`config.mk`:
```
export PLATFORM = ihp-sg13g2
export DESIGN_NAME = matrix_operand_loader
export DESIGN_NICKNAME = d
export VERILOG_FILES = /design/src/rtl/matrix_operand_loader.sv
export SDC_FILE = /design/constraint.sdc
export NUM_CORES = 1
export LEC_CHECK = 0
export BUFFER_PORTS_ARGS = -buffer_cell sg13g2_buf_4
export CAP_MARGIN = 20
export CORE_MARGIN = 20
export CORE_UTILIZATION = 50
export DETAILED_ROUTE_END_ITERATION = 8
export HOLD_SLACK_MARGIN = 0.02
export MAX_ROUTING_LAYER = Metal4
export PLACE_DENSITY = 0.8
export SLEW_MARGIN = 20
export SYNTH_ARGS = -nofsm -noshare
export SYNTH_HDL_FRONTEND = slang
export SYNTH_SLANG_ARGS = --single-unit
```
`constraint.sdc`:
```
create_clock -name clk -period 2.2 [get_ports clk]
set_input_delay 0 -clock clk [delete_from_list [all_inputs] [get_ports clk]]
set_output_delay 0 -clock clk [all_outputs]
set_load 0.1 [all_outputs]
```
`src/rtl/matrix_operand_loader.sv`:
```
// matrix_operand_loader
// ---------------------
// Upstream feeder for the NxN matrix multiplier. It accepts a serial stream of
// unsigned elements over a valid/ready handshake and fills matrix A, then
// matrix B, in row-major order. It then pulses `start` for one cycle and holds
// both operand buses stable until `mult_done` releases them.
//
// Optional feature macro: MATRIX_LOADER_FRAME_EN
//   When defined, the `in_last` / `frame_err` ports exist and every frame is
//   checked for a correctly placed end-of-frame marker. A misplaced marker
//   aborts the frame back to LOAD_A without issuing `start`.
//   When undefined, the loader relies on element counting alone.

module matrix_operand_loader #(
  parameter int BIT_LEN     = 8,
  parameter int MATRIX_SIZE = 3,
  parameter int CNT_W       = 4   // must satisfy 2**CNT_W > MATRIX_SIZE**2
) (
  input  logic                                       clk,
  input  logic                                       reset_n,
  input  logic [BIT_LEN-1:0]                         in_data,
  input  logic                                       in_valid,
  output logic                                       in_ready,
  output logic [BIT_LEN*MATRIX_SIZE*MATRIX_SIZE-1:0] mat_a_flat,
  output logic [BIT_LEN*MATRIX_SIZE*MATRIX_SIZE-1:0] mat_b_flat,
  output logic                                       start,
  input  logic                                       mult_done,
  output logic                                       busy
`ifdef MATRIX_LOADER_FRAME_EN
  ,
  input  logic                                       in_last,
  output logic                                       frame_err
`endif
);

  // ---------------------------------------------------------------------------
  // Local constants and types
  // ---------------------------------------------------------------------------
  localparam int ELEM_CNT = MATRIX_SIZE * MATRIX_SIZE;
  localparam int FLAT_W   = BIT_LEN * ELEM_CNT;

  // Index of the final slot in a matrix; reaching it closes the current matrix.
  localparam logic [CNT_W-1:0] LAST_IDX = CNT_W'(ELEM_CNT - 1);

  typedef enum logic [1:0] {
    LOAD_A = 2'd0,  // filling matrix A (reset state)
    LOAD_B = 2'd1,  // filling matrix B
    FIRE   = 2'd2,  // single cycle in which start is high
    HOLD   = 2'd3   // operands frozen until the multiplier reports done
  } state_e;

  // ---------------------------------------------------------------------------
  // State and next-state signals
  // ---------------------------------------------------------------------------
  state_e             state_q, state_d;
  logic [CNT_W-1:0]   idx_q,   idx_d;
  logic [FLAT_W-1:0]  mat_a_q, mat_a_d;
  logic [FLAT_W-1:0]  mat_b_q, mat_b_d;
  logic               start_q, start_d;
  logic               busy_q,  busy_d;

  // Decoded per-cycle control.
  logic               accept;     // element transferred this cycle
  logic               idx_last;   // current slot is the last one of a matrix
  logic               write_a;    // store in_data into A slot idx_q
  logic               write_b;    // store in_data into B slot idx_q
  logic               frame_bad;  // accepted element violates framing

  // ---------------------------------------------------------------------------
  // Handshake decode
  // ---------------------------------------------------------------------------
  // Ready comes from the state register alone, so there is no combinational
  // path from in_valid back to in_ready.
  assign in_ready = (state_q == LOAD_A) || (state_q == LOAD_B);
  assign accept   = in_valid && in_ready;
  assign idx_last = (idx_q == LAST_IDX);

`ifdef MATRIX_LOADER_FRAME_EN
  logic frame_err_q, frame_err_d;
  logic final_b;

  // in_last must be high on exactly the final B element of the frame; any
  // other placement (early, or missing on the final element) is a violation.
  assign final_b   = (state_q == LOAD_B) && idx_last;
  assign frame_bad = accept && (in_last != final_b);
`else
  assign frame_bad = 1'b0;
`endif

  // ---------------------------------------------------------------------------
  // Next-state logic: FSM transitions, slot index and write enables
  // ---------------------------------------------------------------------------
  always_comb begin
    // NOTE: every signal driven here gets a default first, so no path through
    // the case statement can leave one unassigned and infer a latch.
    state_d = state_q;
    idx_d   = idx_q;
    write_a = 1'b0;
    write_b = 1'b0;

    unique case (state_q)
      LOAD_A: begin
        if (accept) begin
          if (frame_bad) begin
            // Discard the element and restart the frame from slot 0.
            idx_d   = '0;
            state_d = LOAD_A;
          end else begin
            write_a = 1'b1;
            if (idx_last) begin
              idx_d   = '0;
              state_d = LOAD_B;
            end else begin
              idx_d = idx_q + CNT_W'(1);
            end
          end
        end
      end

      LOAD_B: begin
        if (accept) begin
          if (frame_bad) begin
            idx_d   = '0;
            state_d = LOAD_A;
          end else begin
            write_b = 1'b1;
            if (idx_last) begin
              idx_d   = '0;
              state_d = FIRE;
            end else begin
              idx_d = idx_q + CNT_W'(1);
            end
          end
        end
      end

      // start is high for exactly this one cycle; mult_done is ignored here.
      FIRE: begin
        state_d = HOLD;
      end

      HOLD: begin
        if (mult_done) begin
          state_d = LOAD_A;
          idx_d   = '0;
        end
      end

      default: begin
        state_d = LOAD_A;
        idx_d   = '0;
      end
    endcase
  end

  // Operand slot decode: only the addressed slot of the selected matrix takes
  // the new element, all others keep their (possibly stale) contents.
  always_comb begin
    mat_a_d = mat_a_q;
    mat_b_d = mat_b_q;
    for (int s = 0; s < ELEM_CNT; s++) begin
      if (write_a && (idx_q == CNT_W'(s))) begin
        mat_a_d[s*BIT_LEN +: BIT_LEN] = in_data;
      end
      if (write_b && (idx_q == CNT_W'(s))) begin
        mat_b_d[s*BIT_LEN +: BIT_LEN] = in_data;
      end
    end
  end

  // Registered status outputs, derived from where the FSM is about to be.
  always_comb begin
    start_d = (state_d == FIRE);
    busy_d  = (state_d != LOAD_A) || (idx_d != '0);
  end

`ifdef MATRIX_LOADER_FRAME_EN
  // Framing error is a one-cycle registered pulse following the bad element.
  always_comb begin
    frame_err_d = frame_bad;
  end
`endif

  // ---------------------------------------------------------------------------
  // Sequential state
  // ---------------------------------------------------------------------------

  // FSM state and slot index register.
  always_ff @(posedge clk or negedge reset_n) begin
    if (!reset_n) begin
      state_q <= LOAD_A;
      idx_q   <= '0;
    end else begin
      // NOTE: sequential state uses non-blocking assignments so every
      // register samples its next value from the same pre-edge snapshot.
      state_q <= state_d;
      idx_q   <= idx_d;
    end
  end

  // Operand storage for matrices A and B.
  always_ff @(posedge clk or negedge reset_n) begin
    if (!reset_n) begin
      // NOTE: the operand store is small and must read as zero after reset,
      // so it is reset like ordinary registers rather than left uninitialised
      // as a RAM would be.
      mat_a_q <= '0;
      mat_b_q <= '0;
    end else begin
      mat_a_q <= mat_a_d;
      mat_b_q <= mat_b_d;
    end
  end

  // Registered start pulse and busy flag.
  always_ff @(posedge clk or negedge reset_n) begin
    if (!reset_n) begin
      start_q <= 1'b0;
      busy_q  <= 1'b0;
    end else begin
      start_q <= start_d;
      busy_q  <= busy_d;
    end
  end

`ifdef MATRIX_LOADER_FRAME_EN
  // Registered framing-error pulse.
  always_ff @(posedge clk or negedge reset_n) begin
    if (!reset_n) begin
      frame_err_q <= 1'b0;
    end else begin
      frame_err_q <= frame_err_d;
    end
  end

  assign frame_err = frame_err_q;
`endif

  // ---------------------------------------------------------------------------
  // Output drive
  // ---------------------------------------------------------------------------
  assign mat_a_flat = mat_a_q;
  assign mat_b_flat = mat_b_q;
  assign start      = start_q;
  assign busy       = busy_q;

endmodule

```
* Yosys cells after proc, flatten, opt, wreduce, memory -nomap -nowiden *
Index checks and enable logic that the tools add are counted.

storage, ports and cells
  output and inout port bits = 147
  bits of input ports = 12
  flip-flop bits (word level) = 152

operators by class
  equal/unequal tests = 12
  muxes and demuxes = 13
  reduce and logical (&&, ||, !) cells = 26
  add/subtract/negate cells = 1

operator list
  cell                   number
  $logic_and A1 B1 Y1    19
  $eq A4 B3 Y1 const B   4
  $mux W4                3
  $mux W2                5
  $eq A4 B2 Y1 const B   2
  $pmux W2 S4            1
  $pmux W4 S2            1
  $eq A2 B2 Y1 const B   3
  $add A4 B1 Y4 const B  1
  $eq A4 B1 Y1 const B   1
  $eq A4 B4 Y1 const B   1
  $logic_not A4 Y1       1
  $reduce_bool A4 Y1     1
  $mux W1                3
  $eq A2 B1 Y1 const B   1
  $logic_not A2 Y1       1
  $logic_or A1 B1 Y1     2
  $reduce_bool A2 Y1     1
  $reduce_or A2 Y1       1

* Longest topological paths before layout *
Gate-level depths: netlist of run 1.

  depth in word-level cells = 7
  depth in mapped cells = 6
  mapped depth without buffers = 4

* Worst setup path after synthesis of run 1 *
No wires, ideal clock.

  kind = flip-flop to flip-flop
  start = register state_q[1]
  end = register mat_b_q[40] (netlist: mat_b_flat[40])
  setup slack = 1,176 ps
  buffers on the path = 2
  setup time = 127 ps
  required time = 2,073 ps
  cell stages (with the launch flop) = 7
  arrival = 897 ps
  path through = dfrbpq_1 -> buf_8 -> nor2b_2 -> nand4_1 -> nor2_1 -> buf_8 -> mux2_2

between the ends
  cells in the longest elaborated chain, start to end = 6
  elaborated cells on any way between the ends = 7

RTL lines
  element                                           RTL line  RTL
  start, declared                                   55        state_e state_q, state_d;
  start signal, assigned                            196       state_q <= state_d;
  $eq A2 B1 Y1 or $logic_not A2 Y1 (tied branches)  74, 101
  $logic_or A1 B1 Y1                                74        assign in_ready = (state_q == LOAD_A) || (state_q == LOAD_B);
  $logic_and A1 B1 Y1                               75        assign accept = in_valid && in_ready;
  $mux W1                                           --
  $mux W1 (*)                                       101       unique case (state_q)
  $logic_and A1 B1 Y1 (*)                           165       if (write_b && (idx_q == CNT_W'(s))) begin
  end signal, assigned                              211       mat_b_q <= mat_b_d;
  end, declared                                     58        logic [FLAT_W-1:0] mat_b_q, mat_b_d;

Every way passes the cells marked *; elsewhere a longest branch is shown, timed or not.
A chain may end at the register's enable or synchronous reset.

* Final worst setup path of run 1 *
  start = register idx_q[1]
  end = register mat_a_q[66] (netlist: mat_a_flat[66])

between the ends
  cells in the longest elaborated chain, start to end = 2

RTL lines
  element                 RTL line  RTL
  start, declared         56        logic [CNT_W-1:0] idx_q, idx_d;
  start signal, assigned  197       idx_q <= idx_d;
  $eq A4 B4 Y1            162       if (write_a && (idx_q == CNT_W'(s))) begin
  $logic_and A1 B1 Y1     162
  end signal, assigned    210       mat_a_q <= mat_a_d;
  end, declared           57        logic [FLAT_W-1:0] mat_a_q, mat_a_d;

Every way passes these cells.

==> impl_results.md, run 1 <==
- Post-synth top area share: 65.5%
- Clk Latency, worst-skew pair: 370 ps
- Critical setup path kind: reg -> reg
- Clock Sinks: 152
- Largest net degree at the start of global routing: 17
- Cell taking the most area after synthesis: dfrbpq_1
- Fin. Hold Viols: 0
- Initial Util: 51.3%
- Register area share after synthesis: 65.5%
- CTS tree: built
- Global placement routability congestion: 0.732
- Largest cells by area after synthesis: dfrbpq_1 (65%), mux2_1 (21%), mux2_2 (2.8%)
- Total of max-cap violations: 0
- Routed WL per cell: 37.7 um
- Worst R2R Setup Slack: 670 ps
- P&R area growth vs syn: 33.4%
- Root buf cell: buf_8
- Clk pin slew, worst setup/hold paths: 30 ps
- Grt ovf: 0
- Area of the die: 36,400 um^2
- Fillcell total: 890
- Total Power: 15.0 mW
- Cell area after synthesis: 11,400 um^2
- Setup Skew: 17.5 ps
- Initial drt markers: 177
- Antenna-violating nets left: 0
- Post-DR vias/cell: 6.29
- Post-CTS sizing: 0
- Critical Path Source Type: register
- VDD IR max: 6.44 mV
- Mapped Avg Cell Area: 27.7 um^2
- Pwr Density: 990 nW/um^2
- Fraction of layout cells with a size suffix above 1: 35.0%
- Core ar.: 22,100 um^2
- Leakage: 596 nW
- R2R depth: 5
- Min-delay worst type: in -> reg
- Antenna violations before repair: 0
- Fin. max-slew vios: 0
- First-pass GRT wire length: 36,700 um
- FF-to-FF Start: idx_q[1]$_DFF_PN0_
- Pins over their fanout limit: 1
- Distinct cells, synth: 27
- CP arrival: 1780 ps
- CP Max Fanout: 8
- Number of synthesized register bits: 152
- Synthesis Warnings: 1
- Die Ht: 191 um
- Worst setup startpoint: idx_q[1]$_DFF_PN0_
- Metal4 Routed Length: 525 um
- Final setup violation count: 0
- Most common cell in the netlist: dfrbpq_1
- Outcome: finished with violations
- Endpoint class of the critical path: register
- TNS Setup: 0 ps
- Post-Synthesis Cells: 411
- Final min period: 1530 ps
- Detailed Routing Iterations Pass 1: 4
- F_max: 0.652 GHz
- RR Endpoint: mat_a_flat[66]$_DFFE_PN0P_
- Detailed placement HPWL: 18,300 um
- Multi-input gate area: 3270 um^2
- Net Count, Synth: 423
- Unrepaired setup endpoints after global routing: no
- Row count: 39
- Top post-synthesis cells by count: dfrbpq_1 (152), mux2_1 (129), mux2_2 (16)
- Critical Path RT: 2450 ps
- Slew @ Worst Pin: 518 ps
- ANT cells: 0
- Well-Tap Cells: 0
- I/O pin count: 159
- Metal2 WL: 12,100 um
- Maximum clock path buffer count: 3
- Storage cell area: 7450 um^2
- DRC violations left: 0
- Setup crit end: mat_a_flat[66]$_DFFE_PN0P_
- Fin nets: 655
- GRT Util Overall: 12.6%
- Port Buffers: 158
- Die width: 191 um
- Number of global-route vias before repair: 4,609
- Main synth FF type: dfrbpq_1
- Failing checks: max-fanout violations
- CTS buffer count: 49
- WL final: 24,500 um
- Metal3 Routed Length: 11,900 um
- Htree depth: 5
- Max-slew headroom: 79.3%
- Period utilization: 69.8%
- Via count: 4,082
## repair_timing
item | 4_1_cts | 5_1_grt
setup buffers | 0 | 0
endpoints found under the hold margin | 40 | 0
hold buffers | 11 | 0
## worst min path at each step
stage	slack, ps	cells past startpoint	end	startpoint
2_1_floorplan	100	0	busy$_DFF_PN0_	reset_n
3_3_place_gp	210	2	mat_a_flat[12]$_DFFE_PN0P_	in_data[4]
3_5_place_dp	210	2	mat_a_flat[12]$_DFFE_PN0P_	in_data[4]
4_1_cts	210	3	mat_b_flat[15]$_DFFE_PN0P_	in_data[7]
5_1_grt	200	3	mat_a_flat[61]$_DFFE_PN0P_	in_data[5]
6_report	230	3	mat_a_flat[61]$_DFFE_PN0P_	in_data[5]
## report_power, final
| group | switching (mW) | internal (mW) |
|---|---|---|
| Sequential | 0.509 | 5.29 |
| Clock | 0.952 | 2.16 |
| Combinational | 4.37 | 1.73 |
| Total | 5.83 | 9.19 |
## routing by layer
layer / vias up / GRT usage [%] / share of wire (%)
Metal5: - / - / 0
Metal4: 0 / 0.160 / 2.1
Metal3: 90 / 15.4 / 48
Metal2: 1979 / 21.3 / 49
Metal1: 2013 / - / -
## flip-flops by register name, summed over array words and instances (netlist names)
name and flops:
state_q 2, busy 1, idx_q 4, mat_b_flat 72, mat_a_flat 72, start 1
## worst max-delay path, stage by stage, from the launching register on
cell and delay, ps:
dfrbpq_1 210, buf_1 160, or2_1 170, or3_1 200, nor2_1 420, mux2_1 270
## metrics by stage
stage	utilization, %	hold slack [ps]	setup WS, ps	cells	cell area [um^2]
floorplan	-	97.0	1180	411	11400
global route	68.5	199	598	649	15200
detailed placement	60.7	214	717	581	13400
global placement	60.7	212	776	581	13400
finish	68.5	228	665	649	15200
CTS	68.5	214	670	649	15200
## logic make-up after synthesis
family / synth area share, %
XOR/XNOR: 0.255
flip-flops: 65.5
buffers and inverters: 5.79
AO/OA/AOI/OAI: 0.813
AND/OR/NAND/NOR: 4.26
multiplexers: 23.4
## cells in the final DEF (no fill, tap or decap), types with 2 or more instances in the layout
cell and instances:
or4_1 2, a21oi_1 3, nor3_1 5, o21ai_1 6, and2_1 2, nor2b_1 4, or2_1 2, buf_8 33
mux2_1 129, buf_4 158, nand2_1 9, nand3_1 5, inv_1 15, nand4_1 2, dfrbpq_1 152, mux2_2 16
and4_2 2, buf_1 55, dlygate4sd3_1 11, nor2_1 10, or3_1 2, xnor2_1 2, nand2b_1 5, buf_16 16
## area by class of cell
cell class                      count  share of cell area (%)
Inverter                            7                   0.251
Multi-Input combinational cell    209                    21.5
Sequential cell                   152                    49.1
Clock buffer                       49                    9.92
Timing Repair Buffer              224                    18.9
Clock inverter                      8                   0.287
(Power assumes the default switching activity.)
==> run 2, diff against run 1 <==
- ABC_AREA: unset -> 1
- CORE_UTILIZATION: 50 -> 48
- PLACE_DENSITY: 0.8 -> 0.81
- clock period: 2.2 -> 1.4 ns (I/O delays scaled with it)
==> impl_results.md, run 2 <==
- Leakage: 588 nW
- Slew @ Worst Pin: 288 ps
- Distinct cells, synth: 22
- Total of max-cap violations: 0
- Int Pwr: 14.6 mW
- Pins over their fanout limit: 1
- Metal3 Routed Length: 12,500 um
- Routed WL per cell: 31.6 um
- Clock network power share: 19.4%
- Min-delay worst type: in -> async
- CTS buffer count: 49
- P&R area growth vs syn: 37.9%
- Initial Util: 49.6%
- Mapped Avg Cell Area: 19.8 um^2
- CP arrival: 1510 ps
- DRC violations left: 0
- Area of the die: 36,700 um^2
- Outcome: finished with violations
- Total Power: 25.1 mW
- Post-Synthesis Cells: 558
- ANT cells: 0
- Switching Share: 42.0%
- Critical Path RT: 1620 ps
- Metal2 WL: 13,100 um
- Largest cells by area after synthesis: dfrbpq_1 (67%), o21ai_1 (11%), nand2_1 (9.7%)
- Die width: 192 um
- Main synth FF type: dfrbpq_1
- Post-CTS setup buffers: 0
- Antenna-violating nets left: 0
- Most common cell after layout, fill and taps aside: buf_4
- Die Ht: 192 um
- Largest net degree at the start of global routing: 17
- Critical Path Source Type: register
- Detailed Routing Iterations Pass 1: 4
- Clk Latency, worst-skew pair: 360 ps
- Max-slew headroom: 88.5%
- Global placement routability congestion: 0.729
- Dpl ws: 167 ps
- Detailed placement HPWL: 20,000 um
- Port Buffers: 158
- Metal4 Routed Length: 723 um
- Antenna violations before repair: 0
- Maximum clock path buffer count: 3
- Unrepaired setup endpoints after global routing: no
- Most common cell in the netlist: dfrbpq_1
- Failing checks: max-fanout violations
- Core ar.: 22,300 um^2
- Via count: 5,070
- Endpoint class of the critical path: register
- Post-synth top area share: 67.4%
- GRT Util Overall: 13.4%
- Well-Tap Cells: 0
- F_max: 0.771 GHz
- Synthesis Warnings: 1
- Pwr Density: 1650 nW/um^2
- Grt ovf: 0
- Fin. Hold Viols: 0
- Post-DR vias/cell: 6.07
- Commonest non-fill, non-tap cells in the layout: buf_4 (159), dfrbpq_1 (152), nand2_1 (147), o21ai_1 (128), buf_1 (72)
- Final min period: 1300 ps
- Fin. max-slew vios: 0
- Setup Skew: 6.20 ps
- TNS Setup: 0 ps
- Row count: 39
- Post-CTS sizing: 0
- Critical setup path kind: reg -> reg
- Clock Sinks: 152
- Sequential share of power: 38.0%
- Period utilization: 92.6%
- Register area share after synthesis: 67.4%
- Htree depth: 5
- Setup ws final: 104 ps
- CP Max Fanout: 8
- WL final: 26,400 um
- Top post-synthesis cells by count: dfrbpq_1 (152), nand2_1 (147), o21ai_1 (128)
- Hold slack: 234 ps
- First-pass GRT wire length: 39,900 um
- Clk pin slew, worst setup/hold paths: 30 ps
- Final setup violation count: 0
- Fraction of layout cells with a size suffix above 1: 29.9%
- Number of global-route vias before repair: 5,240
- Cell area after synthesis: 11,000 um^2
- Post-cts hold buffer count: 11
- Cell taking the most area after synthesis: dfrbpq_1
- Comb pwr share: 42.6%
- R2R depth: 6
- Net Switching: 10.5 mW
- Root buf cell: buf_8
- VDD IR max: 16.9 mV
- Number of synthesized register bits: 152
- Fin nets: 841
- Net Count, Synth: 570
- CTS tree: built
- I/O pin count: 159
- Initial drt markers: 290
## run 2: cell count changes after synthesis, sizes merged, moves of 3 or more
| cell | change |
|---|---|
| buf | -6 |
| dlygate4sd1 | -7 |
| mux2 | -145 |
| nand2 | +154 |
| nor2b | -3 |
| nor2 | +18 |
| nand2b | -4 |
| o21ai | +122 |
| inv | +14 |
| a21oi | +16 |
## run 2: area by class of cell
type / instances / area, um^2
flip-flops and latches: 152 / 7450
fillers: 974 / 7060
repair buffers: 250 / 3100
multi-input cells: 355 / 3020
clock buffers: 49 / 1500
inverters: 21 / 123
clock inverters: 8 / 43.5
## run 2: power groups by stage
stage                     sequential, mW  combinational [mW]  clock [mW]
after floorplan                     15.6                1.47           0
after global placement              9.52                10.5           0
after detailed placement            9.56                10.7           0
after CTS                           9.55                10.7        4.90
after global routing                9.69                11.1        5.10
final                               9.54                10.7        4.88
## run 2: final timing paths
| kind | start | endpoint | slack, ps |
|---|---|---|---|
| setup / recovery | state_q[1]$_DFF_PN0_ | mat_a_flat[31]$_DFFE_PN0P_ | 100 |
| hold / removal | reset_n | mat_a_flat[12]$_DFFE_PN0P_ | 230 |
| setup reg to reg | state_q[1]$_DFF_PN0_ | mat_a_flat[31]$_DFFE_PN0P_ | 100 |
| hold reg to reg | mat_b_flat[67]$_DFFE_PN0P_ | mat_b_flat[67]$_DFFE_PN0P_ | 290 |
| max in group asynchronous | reset_n | mat_b_flat[63]$_DFFE_PN0P_ | 590 |
| min in group clk | in_data[6] | mat_b_flat[6]$_DFFE_PN0P_ | 260 |
## run 2: logic make-up after synthesis
group | count (synthesis) | share of synthesized area, %
xor gates and xnor gates | 1 | 0.131
and+or+nand+nor | 207 | 14.9
DFF | 152 | 67.4
buffers and inverters | 51 | 5.29
AOI/OAI and AO/OA | 147 | 12.2
## run 2: critical path, stage by stage (launching register included)
cell      delay, ps
dfrbpq_1        230
inv_4            60
nand2_1         140
nor2_2          260
nand2_2         160
buf_1           170
o21ai_1         140
## run 2: through the flow
| step | util, % | instances | cell area, um^2 |
|---|---|---|---|
| floorplan | - | 558 | 11000 |
| global route | 68.3 | 835 | 15200 |
| CTS | 68.3 | 835 | 15200 |
| global placement | 60.6 | 767 | 13500 |
| finish | 68.3 | 835 | 15200 |
| detailed placement | 60.6 | 767 | 13500 |
## run 2: per-layer routing
| metal | up-vias | part of all wire [%] | GRT usage, % |
|---|---|---|---|
| Metal5 | - | 0 | - |
| Metal4 | 0 | 2.7 | 0.147 |
| Metal3 | 111 | 47 | 16.0 |
| Metal2 | 2449 | 50 | 23.1 |
| Metal1 | 2510 | - | - |
==> run 3, diff against run 2 <==
- BUFFER_PORTS_ARGS: -buffer_cell sg13g2_buf_4 -> unset
- CAP_MARGIN: 20 -> 10
- CORE_UTILIZATION: 48 -> 50
- DONT_BUFFER_PORTS: unset -> 1
- PLACE_DENSITY: 0.81 -> 0.75
==> impl_results.md, run 3 (synthesis gave the netlist of run 2 again) <==
- Clk Latency, worst-skew pair: 370 ps
- Min-delay worst type: in -> async
- Fin. max-slew vios: 0
- Worst-path cell chain: inv_4 -> buf_1 -> a21oi_1 -> nor2_1 -> nand2_1 -> nor2_1 -> nand3_1
- Grt ovf: 0
- Area of the die: 35,600 um^2
- Failing checks: negative hold slack, max-fanout violations
- Port Buffers: 0
- P&R area growth vs syn: 24.6%
- CTS tree: built
- Pins over their fanout limit: 1
- CTS buffer count: 49
- Core ar.: 21,300 um^2
- Final min period: 1270 ps
- Pwr Density: 1720 nW/um^2
- F_max: 0.785 GHz
- Final setup violation count: 0
- R2R depth: 7
- Antenna violations before repair: 0
- ANT cells: 0
- Row count: 38
- Critical Path Source Type: register
- Slew @ Worst Pin: 487 ps
- Via count: 4,812
- Outcome: finished with violations
- Unrepaired setup endpoints after global routing: no
- Period utilization: 91.0%
- Fin nets: 800
- Maximum clock path buffer count: 3
- Largest net degree at the start of global routing: 153
- VDD IR max: 19.6 mV
- TNS Setup: 0 ps
- First-pass GRT wire length: 38,300 um
- Htree depth: 5
- GRT Util Overall: 13.3%
- Critical Path RT: 1640 ps
- Commonest non-fill, non-tap cells in the layout: buf_1 (194), dfrbpq_1 (152), nand2_1 (147), o21ai_1 (128), buf_8 (34)
- Detailed placement HPWL: 18,500 um
- CP Max Fanout: 4
- Global placement routability congestion: 0.728
- Post-cts hold buffer count: 10
- Endpoint class of the critical path: register
- Clk pin slew, worst setup/hold paths: 30 ps
- Die width: 189 um
- Antenna-violating nets left: 0
- CP arrival: 1520 ps
- Initial Util: 51.8%
- Critical setup path kind: reg -> reg
- CP peak stage delay: 380 ps
- Hold slack: -255 ps
- Clock Sinks: 152
- WL final: 25,500 um
- Leakage: 580 nW
- Max-slew headroom: 80.6%
- Setup Skew: 7.32 ps
- Root buf cell: buf_8
- Slowest-stage cell, CP: buf_1
- Post-CTS sizing: 0
- Detailed Routing Iterations Pass 1: 4
- Routed WL per cell: 32.2 um
- DRC violations left: 0
- Most common cell on crit path: nor2_1
- Post-DR vias/cell: 6.06
- Fraction of layout cells with a size suffix above 1: 11.1%
- I/O pin count: 159
- Initial drt markers: 339
- Die Ht: 189 um
- Most common cell after layout, fill and taps aside: buf_1
- Well-Tap Cells: 0
- Number of global-route vias before repair: 4,986
- Fin. Hold Viols: 152
- Total of max-cap violations: 0
run 3: critical path: cells and delay by family, from the launching register on:
family	cells	cell delay (ps)
AND/OR/NAND/NOR	4	340
buffers and inverters	2	420
AO/OA/AOI/OAI	1	170
flip-flops	1	220
run 3: final cells by class:
class                      instances  area (um^2)
fill                             988         7540
sequential                       152         7450
multi-input combinational        355         3020
timing repair buffer             209         1630
clock buffer                      49         1500
inverter                          21          123
clock inverter                     8         43.5
run 3: path summary, 6_finish.rpt:
path                                                  from                         end  slack (ps)
worst max register to register        state_q[1]$_DFF_PN0_              busy$_DFF_PN0_         130
worst min-delay path                               reset_n  mat_a_flat[31]$_DFFE_PN0P_        -250
worst min register to register  mat_b_flat[44]$_DFFE_PN0P_  mat_b_flat[44]$_DFFE_PN0P_         280
worst max-delay path                  state_q[1]$_DFF_PN0_              busy$_DFF_PN0_         130
max in group asynchronous                          reset_n  mat_a_flat[65]$_DFFE_PN0P_        1530
min in group clk                                in_data[3]   mat_b_flat[3]$_DFFE_PN0P_         220
run 3: metal layers:
layer / share of wire (%) / wire, um / GRT usage [%]
Metal3: 45 / 11500 / 15.2
Metal4: 2.0 / 505 / 0
Metal2: 53 / 13600 / 24.2
Metal5: 0 / 0 / -
run 3: stage by stage:
stage / utilization, % / power (mW) / setup slack, ps / std cells / instance area [um^2]
6_report: 64.6 / 23.6 / 126 / 794 / 13800
5_1_grt: 64.6 / 24.4 / 12.6 / 794 / 13800
4_1_cts: 64.5 / 23.7 / 87.5 / 793 / 13700
3_5_place_dp: 56.5 / 18.7 / 132 / 726 / 12000
3_3_place_gp: 56.5 / 18.5 / 190 / 726 / 12000
2_1_floorplan: - / 17.1 / 335 / 558 / 11000
run 3: repair_timing:
item	CTS	global route
setup endpoints to repair	0	4
setup buffers	0	1
endpoints found under the hold margin	194	152
run 3: where the power goes:
group | switching (mW) | internal (mW)
clock network | 1.49 | 3.40
logic | 8.05 | 1.25
registers | 0.797 | 8.63
total | 10.3 | 13.3
